===== src/rtl/four_bit_counter_if.sv =====
// four_bit_counter_if: control/data bundle for four_bit_counter; master drives en/up_dn/load/d, slave returns Q/tc
interface four_bit_counter_if #(parameter int WIDTH = 4);
  logic             en;
  logic             up_dn;
  logic             load;
  logic [WIDTH-1:0] d;
  logic [WIDTH-1:0] Q;
  logic             tc;
  modport master (output en, up_dn, load, d, input Q, tc);
  modport slave  (input en, up_dn, load, d, output Q, tc);
endinterface


===== src/rtl/four_bit_counter.sv =====
// four_bit_counter: up/down counter with load and terminal count; ports clk, rst (async active-low), bus (slave: en, up_dn, load, d -> Q, tc); COUNTER_SATURATE_EN selects saturation instead of wrap
module four_bit_counter #(
  parameter int               WIDTH   = 4,
  parameter logic [WIDTH-1:0] RST_VAL = '0
) (
  input logic             clk,
  input logic             rst,
  four_bit_counter_if.slave bus
);
  logic [WIDTH-1:0] r_q;
  logic             w_at_max;
  logic             w_at_min;
  logic [WIDTH-1:0] w_up;
  logic [WIDTH-1:0] w_dn;
  always_comb begin
    w_at_max = r_q == {WIDTH{1'b1}};
    w_at_min = r_q == '0;
`ifdef COUNTER_SATURATE_EN
    w_up     = w_at_max ? r_q : r_q + WIDTH'(1);
    w_dn     = w_at_min ? r_q : r_q - WIDTH'(1);
`else
    w_up     = r_q + WIDTH'(1);
    w_dn     = r_q - WIDTH'(1);
`endif
  end
  always_ff @(posedge clk or negedge rst)
    if (!rst) r_q <= RST_VAL;
    else if (bus.load) r_q <= bus.d;
    else if (bus.en) r_q <= bus.up_dn ? w_up : w_dn;
  assign bus.Q  = r_q;
  // gated by rst so tc stays low while held in reset even if RST_VAL sits at a limit
  assign bus.tc = rst & bus.en & (bus.up_dn ? w_at_max : w_at_min);
endmodule


===== src/flat_wrapper.sv =====
// flat-port wrapper written by rule: the top's interface ports become plain ports
module four_bit_counter_flat 
#(
  parameter int               WIDTH   = 4,
  parameter logic [WIDTH-1:0] RST_VAL = '0
)
  (clk, rst, bus_en, bus_up_dn, bus_load, bus_d, bus_Q, bus_tc);
  four_bit_counter_if #(.WIDTH(WIDTH)) bus_i ();
  input logic clk;
  input logic rst;
  input wire logic [$bits(bus_i.en)-1:0] bus_en;
  input wire logic [$bits(bus_i.up_dn)-1:0] bus_up_dn;
  input wire logic [$bits(bus_i.load)-1:0] bus_load;
  input wire logic [$bits(bus_i.d)-1:0] bus_d;
  output wire logic [$bits(bus_i.Q)-1:0] bus_Q;
  output wire logic [$bits(bus_i.tc)-1:0] bus_tc;
  assign bus_i.en = bus_en;
  assign bus_i.up_dn = bus_up_dn;
  assign bus_i.load = bus_load;
  assign bus_i.d = bus_d;
  assign bus_Q = bus_i.Q;
  assign bus_tc = bus_i.tc;
  four_bit_counter #(.WIDTH(WIDTH), .RST_VAL(RST_VAL)) u_core (.clk(clk), .rst(rst), .bus(bus_i));
endmodule

===== config.mk =====
export PLATFORM = asap7
export DESIGN_NAME = four_bit_counter_flat
export DESIGN_NICKNAME = d
export VERILOG_FILES = /design/src/rtl/four_bit_counter_if.sv /design/src/rtl/four_bit_counter.sv /design/src/flat_wrapper.sv
export SDC_FILE = /design/constraint.sdc
export NUM_CORES = 1
export LEC_CHECK = 0
export BUFFER_PORTS_ARGS = -buffer_cell BUFx3_ASAP7_75t_R
export CAP_MARGIN = 10
export CORE_AREA = 1 1 5.1 5.3
export CORNER = BC
export DETAILED_ROUTE_END_ITERATION = 6
export DIE_AREA = 0 0 6.1 6.3
export REMOVE_ABC_BUFFERS = 1
export SYNTH_ARGS = -nofsm -noshare
export SYNTH_HDL_FRONTEND = slang
export SYNTH_SLANG_ARGS = --single-unit

===== constraint.sdc =====
# times in ps, capacitances in fF
create_clock -name clk -period 140 [get_ports clk]
set_input_delay 35 -clock clk [delete_from_list [all_inputs] [get_ports clk]]
set_output_delay 35 -clock clk [all_outputs]
set_load 2 [all_outputs]

Yosys cells after proc, flatten, opt, wreduce, memory -nomap -nowiden --
Index checks and enable logic that the tools add are counted.
Word-level totals: register bits after elaboration 4, word-level logic and storage cells 12, input bits 9
Operators by class: bitwise logic cells 2, add/sub/neg operators 2, mux-type cells 4, equality and inequality tests 1, reductions and logical operators 2
Operators by type and width (count):
- 2-to-1 mux 4 bit | 3
- adder 4 x 1 -> 4 bit (second input constant) | 1
- equality test 4 bit (second input constant) | 1
- zero test 4 bit | 1
- subtractor 4 x 1 -> 4 bit (second input constant) | 1
- AND 1 bit | 2
- nonzero test 2 bit | 1
- 2-to-1 mux 1 bit | 1

Logic depth before layout (Yosys ltp) --
Gate-level depths: netlist of the first run.
word-level depth 4, depth in mapped cells 6

Worst setup path before layout of the first run --
No wires, ideal clock.
kind flip-flop to flip-flop, from reg u_core.r_q[0] (netlist: u_core.bus.Q[0]), to reg u_core.r_q[2] (netlist: u_core.bus.Q[2]), setup time 14.7 ps, cell stages (with the launch flop) 7, data arrival time 153.7 ps, setup slack -28.5 ps, path through DFFASRHQNx1 > INVx2 > FAx1 > XOR2x2 > AND2x2 > XNOR2x2 > AO21x1
On the way: word-level cells in the longest chain between the ends 4, elaborated cells on any way between the ends 5, classes of those cells add/sub (2); mux (3)
RTL lines:
- start, declared | line four_bit_counter.sv:10 | logic [WIDTH-1:0] r_q;
- start signal, assigned | line four_bit_counter.sv:28 | else if (bus.load) r_q <= bus.d;
- start signal, assigned | line four_bit_counter.sv:29 | else if (bus.en) r_q <= bus.up_dn ? w_up : w_dn;
- subtractor 4 x 1 -> 4 bit / adder 4 x 1 -> 4 bit (equally long branches) | line four_bit_counter.sv:23, four_bit_counter.sv:22
- 2-to-1 mux 4 bit (*) (2 in a row) | line four_bit_counter.sv:29
- 2-to-1 mux 4 bit (*) | line four_bit_counter.sv:28
Every way passes the cells marked *; elsewhere a longest branch is shown, timed or not. The select of a mux whose other input is x is not followed. A chain may end at the register's enable or synchronous reset.

Final worst setup path of the first run --
from reg u_core.r_q[1] (netlist: u_core.bus.Q[1]), to out bus_tc
On the way: word-level cells in the longest chain between the ends 3, elaborated cells on any way between the ends 4, classes of those cells eq/ne (1); mux (1); bitwise (1); reduce/logical (1)
RTL lines:
- equality test 4 bit / zero test 4 bit (equally long branches) | line four_bit_counter.sv:16, four_bit_counter.sv:17
- 2-to-1 mux 1 bit (*) | line four_bit_counter.sv:32 | assign bus.tc = rst & bus.en & (bus.up_dn ? w_at_max : w_at_min);
- AND 1 bit (*) | line four_bit_counter.sv:32
- end, declared | line flat_wrapper.sv:16 | output wire logic [$bits(bus_i.tc)-1:0] bus_tc;
Every way passes the cells marked *; elsewhere a longest branch is shown, timed or not.

==> impl_metrics.env, run 1 <==
export IMPL_grt_pass1_vias=419
export IMPL_status="finished with violations"
export IMPL_die_w_um=6.10
export IMPL_worst_ep_required_time_ps=105
export IMPL_post_route_cells_drive_above_1_share_pct=64.7
export IMPL_maxSlewViolCount=0
export IMPL_worst_pin_slew_ps=33.8
export IMPL_nets=80
export IMPL_drtIter0Drc=9
export IMPL_routed_wl_um=98
export IMPL_synth_top_area_cell="DFFASRHQNx1"
export IMPL_path_max_fanout=2
export IMPL_num_rows=15
export IMPL_finalCriticalPeriod_ps=185
export IMPL_place_congestion=0.457
export IMPL_io_buffers=13
export IMPL_syn_avg_cell_area_sq_um=0.127
export IMPL_die_y_um=6.30
export IMPL_largest_reg_flops=4
export IMPL_synth_distinct_cells=15
export IMPL_ant_nets=0
export IMPL_synth_seq_cells=4
export IMPL_grt_max_degree=8
export IMPL_grt_pass1_wl_um=163
export IMPL_cts_buffer_depth=2
export IMPL_ys_warn_count=1
export IMPL_drc=0
export IMPL_hp_class="in2async"
export IMPL_critPathKind="reg2out"
export IMPL_hold_slack_ps=2.63
export IMPL_cts_hold_buffers=0
export IMPL_finalCritPeriodShare_pct=132
export IMPL_vias=405
export IMPL_ir_worst_vdd_mv=4.63
export IMPL_htreeDepth=1
export IMPL_timing_fmax_mhz=5420
export IMPL_dp_hpwl_um=74.8
export IMPL_root_buffer="BUFx2"
export IMPL_synthTopCellsByArea="DFFASRHQNx1 34%, AO21x1 7.9%, OA211x2 7.9%"
export IMPL_cts_reportedPaths_clkPinSlew_ps=7
export IMPL_hold_viol=0
export IMPL_worst_ep_arrival_time_ps=150
export IMPL_rsz0062_at_grt="true"
export IMPL_endpoint_kind="primary output"
export IMPL_synth_area_sq_um=4.45
export IMPL_num_fill_cells=95
export IMPL_wl_per_cell_um=1.00
export IMPL_preCtsSetupSlack_ps=-26.6
export IMPL_critPathLaunchType="flip-flop"
export IMPL_maxCapViolations=0
export IMPL_io_pins=14
export IMPL_fin_ws_ps=-44.5
export IMPL_syn2layout_area_growth_pct=88.5
export IMPL_fin_skew_ps=0.827
export IMPL_grt_ovfl_total=0
export IMPL_grt_usage_pct=3.68
export IMPL_viasPerCell=4.13
export IMPL_synth_cells=35
export IMPL_ys_seq_area_share_pct=34.1
export IMPL_initial_utilization_pct=27.1
export IMPL_violations="negative setup slack"
export IMPL_cts_buffers=3
export IMPL_synth_top_area_share_pct=34.1
export IMPL_setup_viol=8
export IMPL_relSlewSlack_pct=89.4
export IMPL_cts_tree="done"
export IMPL_antenna_cells=0
export IMPL_final_util_pct=51.1
export IMPL_fp_dieArea_sq_um=38.4
export IMPL_firstDrtPassIters=2
export IMPL_core_area_sq_um=16.4
export IMPL_clk_latency_ps=25
export IMPL_power_leakage_nw=4.95
export IMPL_powerDensity_nw_per_um2=24800
export IMPL_clock_sinks=4
-- cell usage in the layout, fill, tap and decap left out --
| cell type | Yosys | routed |
|---|---|---|
| OR3x1 | 1 | 1 |
| AO21x1 | 4 | 4 |
| OR4x1 | 2 | 2 |
| BUFx3 | 0 | 21 |
| NOR2x1 | 2 | 2 |
| BUFx6f | 0 | 6 |
| TIEHIx1 | 1 | 4 |
| BUFx2 | 0 | 3 |
| FAx1 | 1 | 1 |
| OA211x2 | 3 | 3 |
| INVx1 | 3 | 3 |
| INVx2 | 4 | 4 |
| OA22x2 | 1 | 1 |
| AND2x2 | 3 | 3 |
| DFFASRHQNx1 | 4 | 4 |
| XOR2x2 | 1 | 1 |
| XNOR2x2 | 2 | 2 |
| NAND2x1 | 3 | 3 |
-- area by class of cell --
cell class | instances | area [sq um] | area share, %
tie cells | 4 | 0.175 | 2.09
flip-flops and latches | 4 | 1.52 | 18.1
clock buffers | 3 | 0.219 | 2.61
multi-input cells | 23 | 2.52 | 30.1
repair buffers | 27 | 2.71 | 32.3
well taps | 30 | 0.875 | 10.4
inverters | 7 | 0.365 | 4.35
-- synth_stat cells (all sizes together) --
master	count
AND2	3
AO21	4
DFFASRHQN	4
FA	1
INV	7
NAND2	3
NOR2	2
OA211	3
OA22	1
OR3	1
OR4	2
TIEHI	1
XNOR2	2
XOR2	1
-- through the flow --
stage	cells	area, sq um	total power [W]	setup TNS [ps]
final	98	8.38	0.000208	-133
after global routing	98	8.38	0.000216	-170
after CTS	97	8.30	0.000207	-133
after detailed placement	90	7.38	0.000140	-72.9
after global placement	90	7.38	0.000140	-71.2
after floorplan	38	4.58	0.0000996	-60.3
-- per-layer routing --
| metal | vias up | global-route usage (%) | routed length [um] |
|---|---|---|---|
| M7 | - | 0 | 0 |
| M5 | 0 | 3.48 | 6 |
| M1 | 174 | - | - |
| M6 | 0 | 0 | 0 |
| M3 | 20 | 6.27 | 43 |
| M2 | 204 | 6.69 | 35 |
| M4 | 7 | 1.95 | 11 |
-- critical path: stages (launching register included) --
cell,delay [ps]
DFFASRHQNx1,44
INVx2,9
OR4x1,31
NOR2x1,8
OA211x2,19
BUFx3,13
-- cells by family after synthesis --
group | Yosys count | synth area share, %
compound gates | 8 | 19.0
xor+xnor | 3 | 10.8
fa+ha+maj | 1 | 4.59
buf+inv | 7 | 8.20
flops | 4 | 34.1
other cells | 1 | 0.984
simple gates | 11 | 22.3
-- where the power goes --
group          total (W)  switching [W]  internal [W]
sequential     0.0000500     0.00000568     0.0000444
combinational   0.000113      0.0000396     0.0000730
clock          0.0000449      0.0000167     0.0000281
total           0.000208      0.0000621      0.000145
-- worst paths after layout --
| path | start | endpoint | slack, ps | cells after the start |
|---|---|---|---|---|
| max | u_core.bus.Q[1] | bus_tc | -45 | 5 |
| min | rst | u_core.bus.Q[3] | 3 | 1 |
| max reg2reg | u_core.bus.Q[0] | u_core.bus.Q[2] | -34 | 7 |
| min reg2reg | u_core.bus.Q[2] | u_core.bus.Q[2] | 80 | 3 |
| max in group asynchronous | rst | u_core.bus.Q[2] | 127 | 1 |
| min in group clk | bus_d[1] | u_core.bus.Q[1] | 21 | 2 |
-- timing repair --
action | in CTS | in global routing
pin swaps | 6 | 0
setup buffers | 6 | 3
resized for setup | 6 | 2
setup endpoints to repair | 6 | 8
Note: power is estimated with default switching activity, not from simulation.
==> inputs of run 2 (changes only) <==
Settings changed: TNS_END_PERCENT set to 50.
==> impl_metrics.env, run 2 (same netlist as run 1, synthesis figures left out) <==
export IMPL_r2r_slack_ps=-34
export IMPL_preCtsSetupSlack_ps=-26.6
export IMPL_num_rows=15
export IMPL_clock_sinks=4
export IMPL_power_switching_w=0.0000619
export IMPL_io_buffers=13
export IMPL_vias=406
export IMPL_finalCritPeriodShare_pct=132
export IMPL_endpoint_kind="primary output"
export IMPL_fin_skew_ps=0.826
export IMPL_cpPeakStageDelay_ps=44
export IMPL_worst_ep_arrival_time_ps=150
export IMPL_drc=0
export IMPL_viasPerCell=4.14
export IMPL_clkPwrFrac_pct=21.6
export IMPL_timing_fmax_mhz=5420
export IMPL_layout_common_cells="20 x BUFx3, 7 x BUFx6f"
export IMPL_violations="negative setup slack"
export IMPL_p_int_w=0.000146
export IMPL_seqPwrFrac_pct=24.1
export IMPL_cts_buffers=3
export IMPL_swShare_pct=29.8
export IMPL_ant_nets=0
export IMPL_die_w_um=6.10
export IMPL_worst_ep_required_time_ps=105
export IMPL_powerDensity_nw_per_um2=24600
export IMPL_status="finished with violations"
export IMPL_largest_reg_flops=4
export IMPL_drtIter0Drc=13
export IMPL_place_congestion=0.457
export IMPL_setup_viol=8
export IMPL_firstDrtPassIters=2
export IMPL_final_common_cell="BUFx3"
export IMPL_slowest_stage="DFFASRHQNx1"
export IMPL_timing_rr_end="u_core.bus.Q[2]"
export IMPL_critPathKind="reg2out"
export IMPL_htreeDepth=1
export IMPL_cts_reportedPaths_clkPinSlew_ps=7
export IMPL_layout_cells_non_filler=98
export IMPL_rsz0062_at_grt="true"
export IMPL_power_leakage_nw=5.15
export IMPL_wl_per_cell_um=0.990
export IMPL_io_pins=14
export IMPL_fp_dieArea_sq_um=38.4
export IMPL_combPwrFrac_pct=54.3
export IMPL_grt_pass1_wl_um=164
export IMPL_worst_pin_slew_ps=33.9
export IMPL_cts_tree="done"
export IMPL_routed_wl_um=97
export IMPL_antenna_cells=0
export IMPL_grt_ovfl_total=0
export IMPL_design_area_sq_um=8.44
export IMPL_grt_pass1_vias=422
export IMPL_dp_hpwl_um=74.8
export IMPL_ff2ff_path_depth=7
export IMPL_fin_ws_ps=-44.7
export IMPL_syn2layout_area_growth_pct=89.8
export IMPL_hold_viol=0
export IMPL_clk_latency_ps=25
export IMPL_path_max_fanout=2
export IMPL_relSlewSlack_pct=89.4
export IMPL_tns_ps=-144
export IMPL_crit_chain="INVx2 > OR4x1 > NOR2x1 > OA211x2 > BUFx3"
export IMPL_root_buffer="BUFx2"
export IMPL_p_total_w=0.000207
export IMPL_post_route_cells_drive_above_1_share_pct=64.7
export IMPL_grt_use_m3_pct=6.27
export IMPL_die_y_um=6.30
export IMPL_grt_usage_pct=3.70
export IMPL_gr_usage_m2_pct=6.79
export IMPL_cts_buffer_depth=2
export IMPL_m4_usage_pct=1.95
export IMPL_r2r_start="u_core.bus.Q[0]"
export IMPL_critPathLaunchType="flip-flop"
export IMPL_finalCriticalPeriod_ps=185
export IMPL_maxSlewViolCount=0
export IMPL_nets=80
export IMPL_initial_utilization_pct=27.1
export IMPL_dp_cells=90
export IMPL_top_usage_layer="M2"
export IMPL_hp_class="in2async"
export IMPL_core_area_sq_um=16.4
export IMPL_ir_worst_vdd_mv=4.42
export IMPL_cts_hold_buffers=0
export IMPL_placed_area_sq_um=7.38
export IMPL_maxCapViolations=0
export IMPL_grt_max_degree=8
[run 2: changes by cell type in the layout (fill, tap and decap cells not counted)]
cell / previous run / this run
BUFx3: 21 / 20
BUFx6f: 6 / 7
[run 2: routing by layer]
metal	vias to the layer above	wire [um]
M5	0	6
M4	7	10
M1	174	-
M7	-	0
M6	0	0
M2	206	36
M3	19	42
[run 2: worst max-delay path, delay by kind of cell, from the launching register on]
kind	cells	cell delay, ps
AO/OA/AOI/OAI	1	19
buffers and inverters	2	22
AND/OR/NAND/NOR	2	39
flip-flops	1	44
[run 2: worst max path at each step]
stage,from,end,depth (start not counted),slack (ps)
after floorplan,u_core.bus.Q[0],u_core.bus.Q[2],6,-28
after global placement,u_core.bus.Q[1],u_core.bus.Q[2],6,-27
after detailed placement,u_core.bus.Q[1],u_core.bus.Q[2],6,-27
after CTS,u_core.bus.Q[2],bus_tc,5,-45
after global routing,u_core.bus.Q[2],bus_tc,5,-50
final,u_core.bus.Q[1],bus_tc,5,-45
[run 2: metrics by stage]
| step | util (%) | hold WS (ps) |
|---|---|---|
| 2_1_floorplan | - | 18.1 |
| 3_3_place_gp | 45.0 | 30.2 |
| 3_5_place_dp | 45.0 | 30.3 |
| 4_1_cts | 51.5 | 2.36 |
| 5_1_grt | 51.5 | 1.52 |
| 6_report | 51.5 | 2.63 |
[run 2: area by class of cell]
cell class,instances,area (sq um)
well taps,30,0.875
repair buffers,27,2.77
inverters,7,0.365
multi-input cells,23,2.52
fillers,97,7.96
tie cells,4,0.175
clock buffers,3,0.219
flip-flops and latches,4,1.52
[run 2: power groups by stage]
stage	clock [W]	combinational, W	sequential, W
6_report	0.0000449	0.000113	0.0000501
5_1_grt	0.0000481	0.000118	0.0000504
4_1_cts	0.0000459	0.000113	0.0000500
3_5_place_dp	0	0.0000899	0.0000504
3_3_place_gp	0	0.0000901	0.0000504
2_1_floorplan	0	0.0000478	0.0000519
[run 2: timing repair]
| item | 4_1_cts | 5_1_grt |
|---|---|---|
| pin swaps | 6 | 0 |
| endpoints found under the setup margin | 6 | 8 |
| gates cloned | 0 | 0 |
| setup buffers | 5 | 0 |
| gates resized for setup | 7 | 0 |
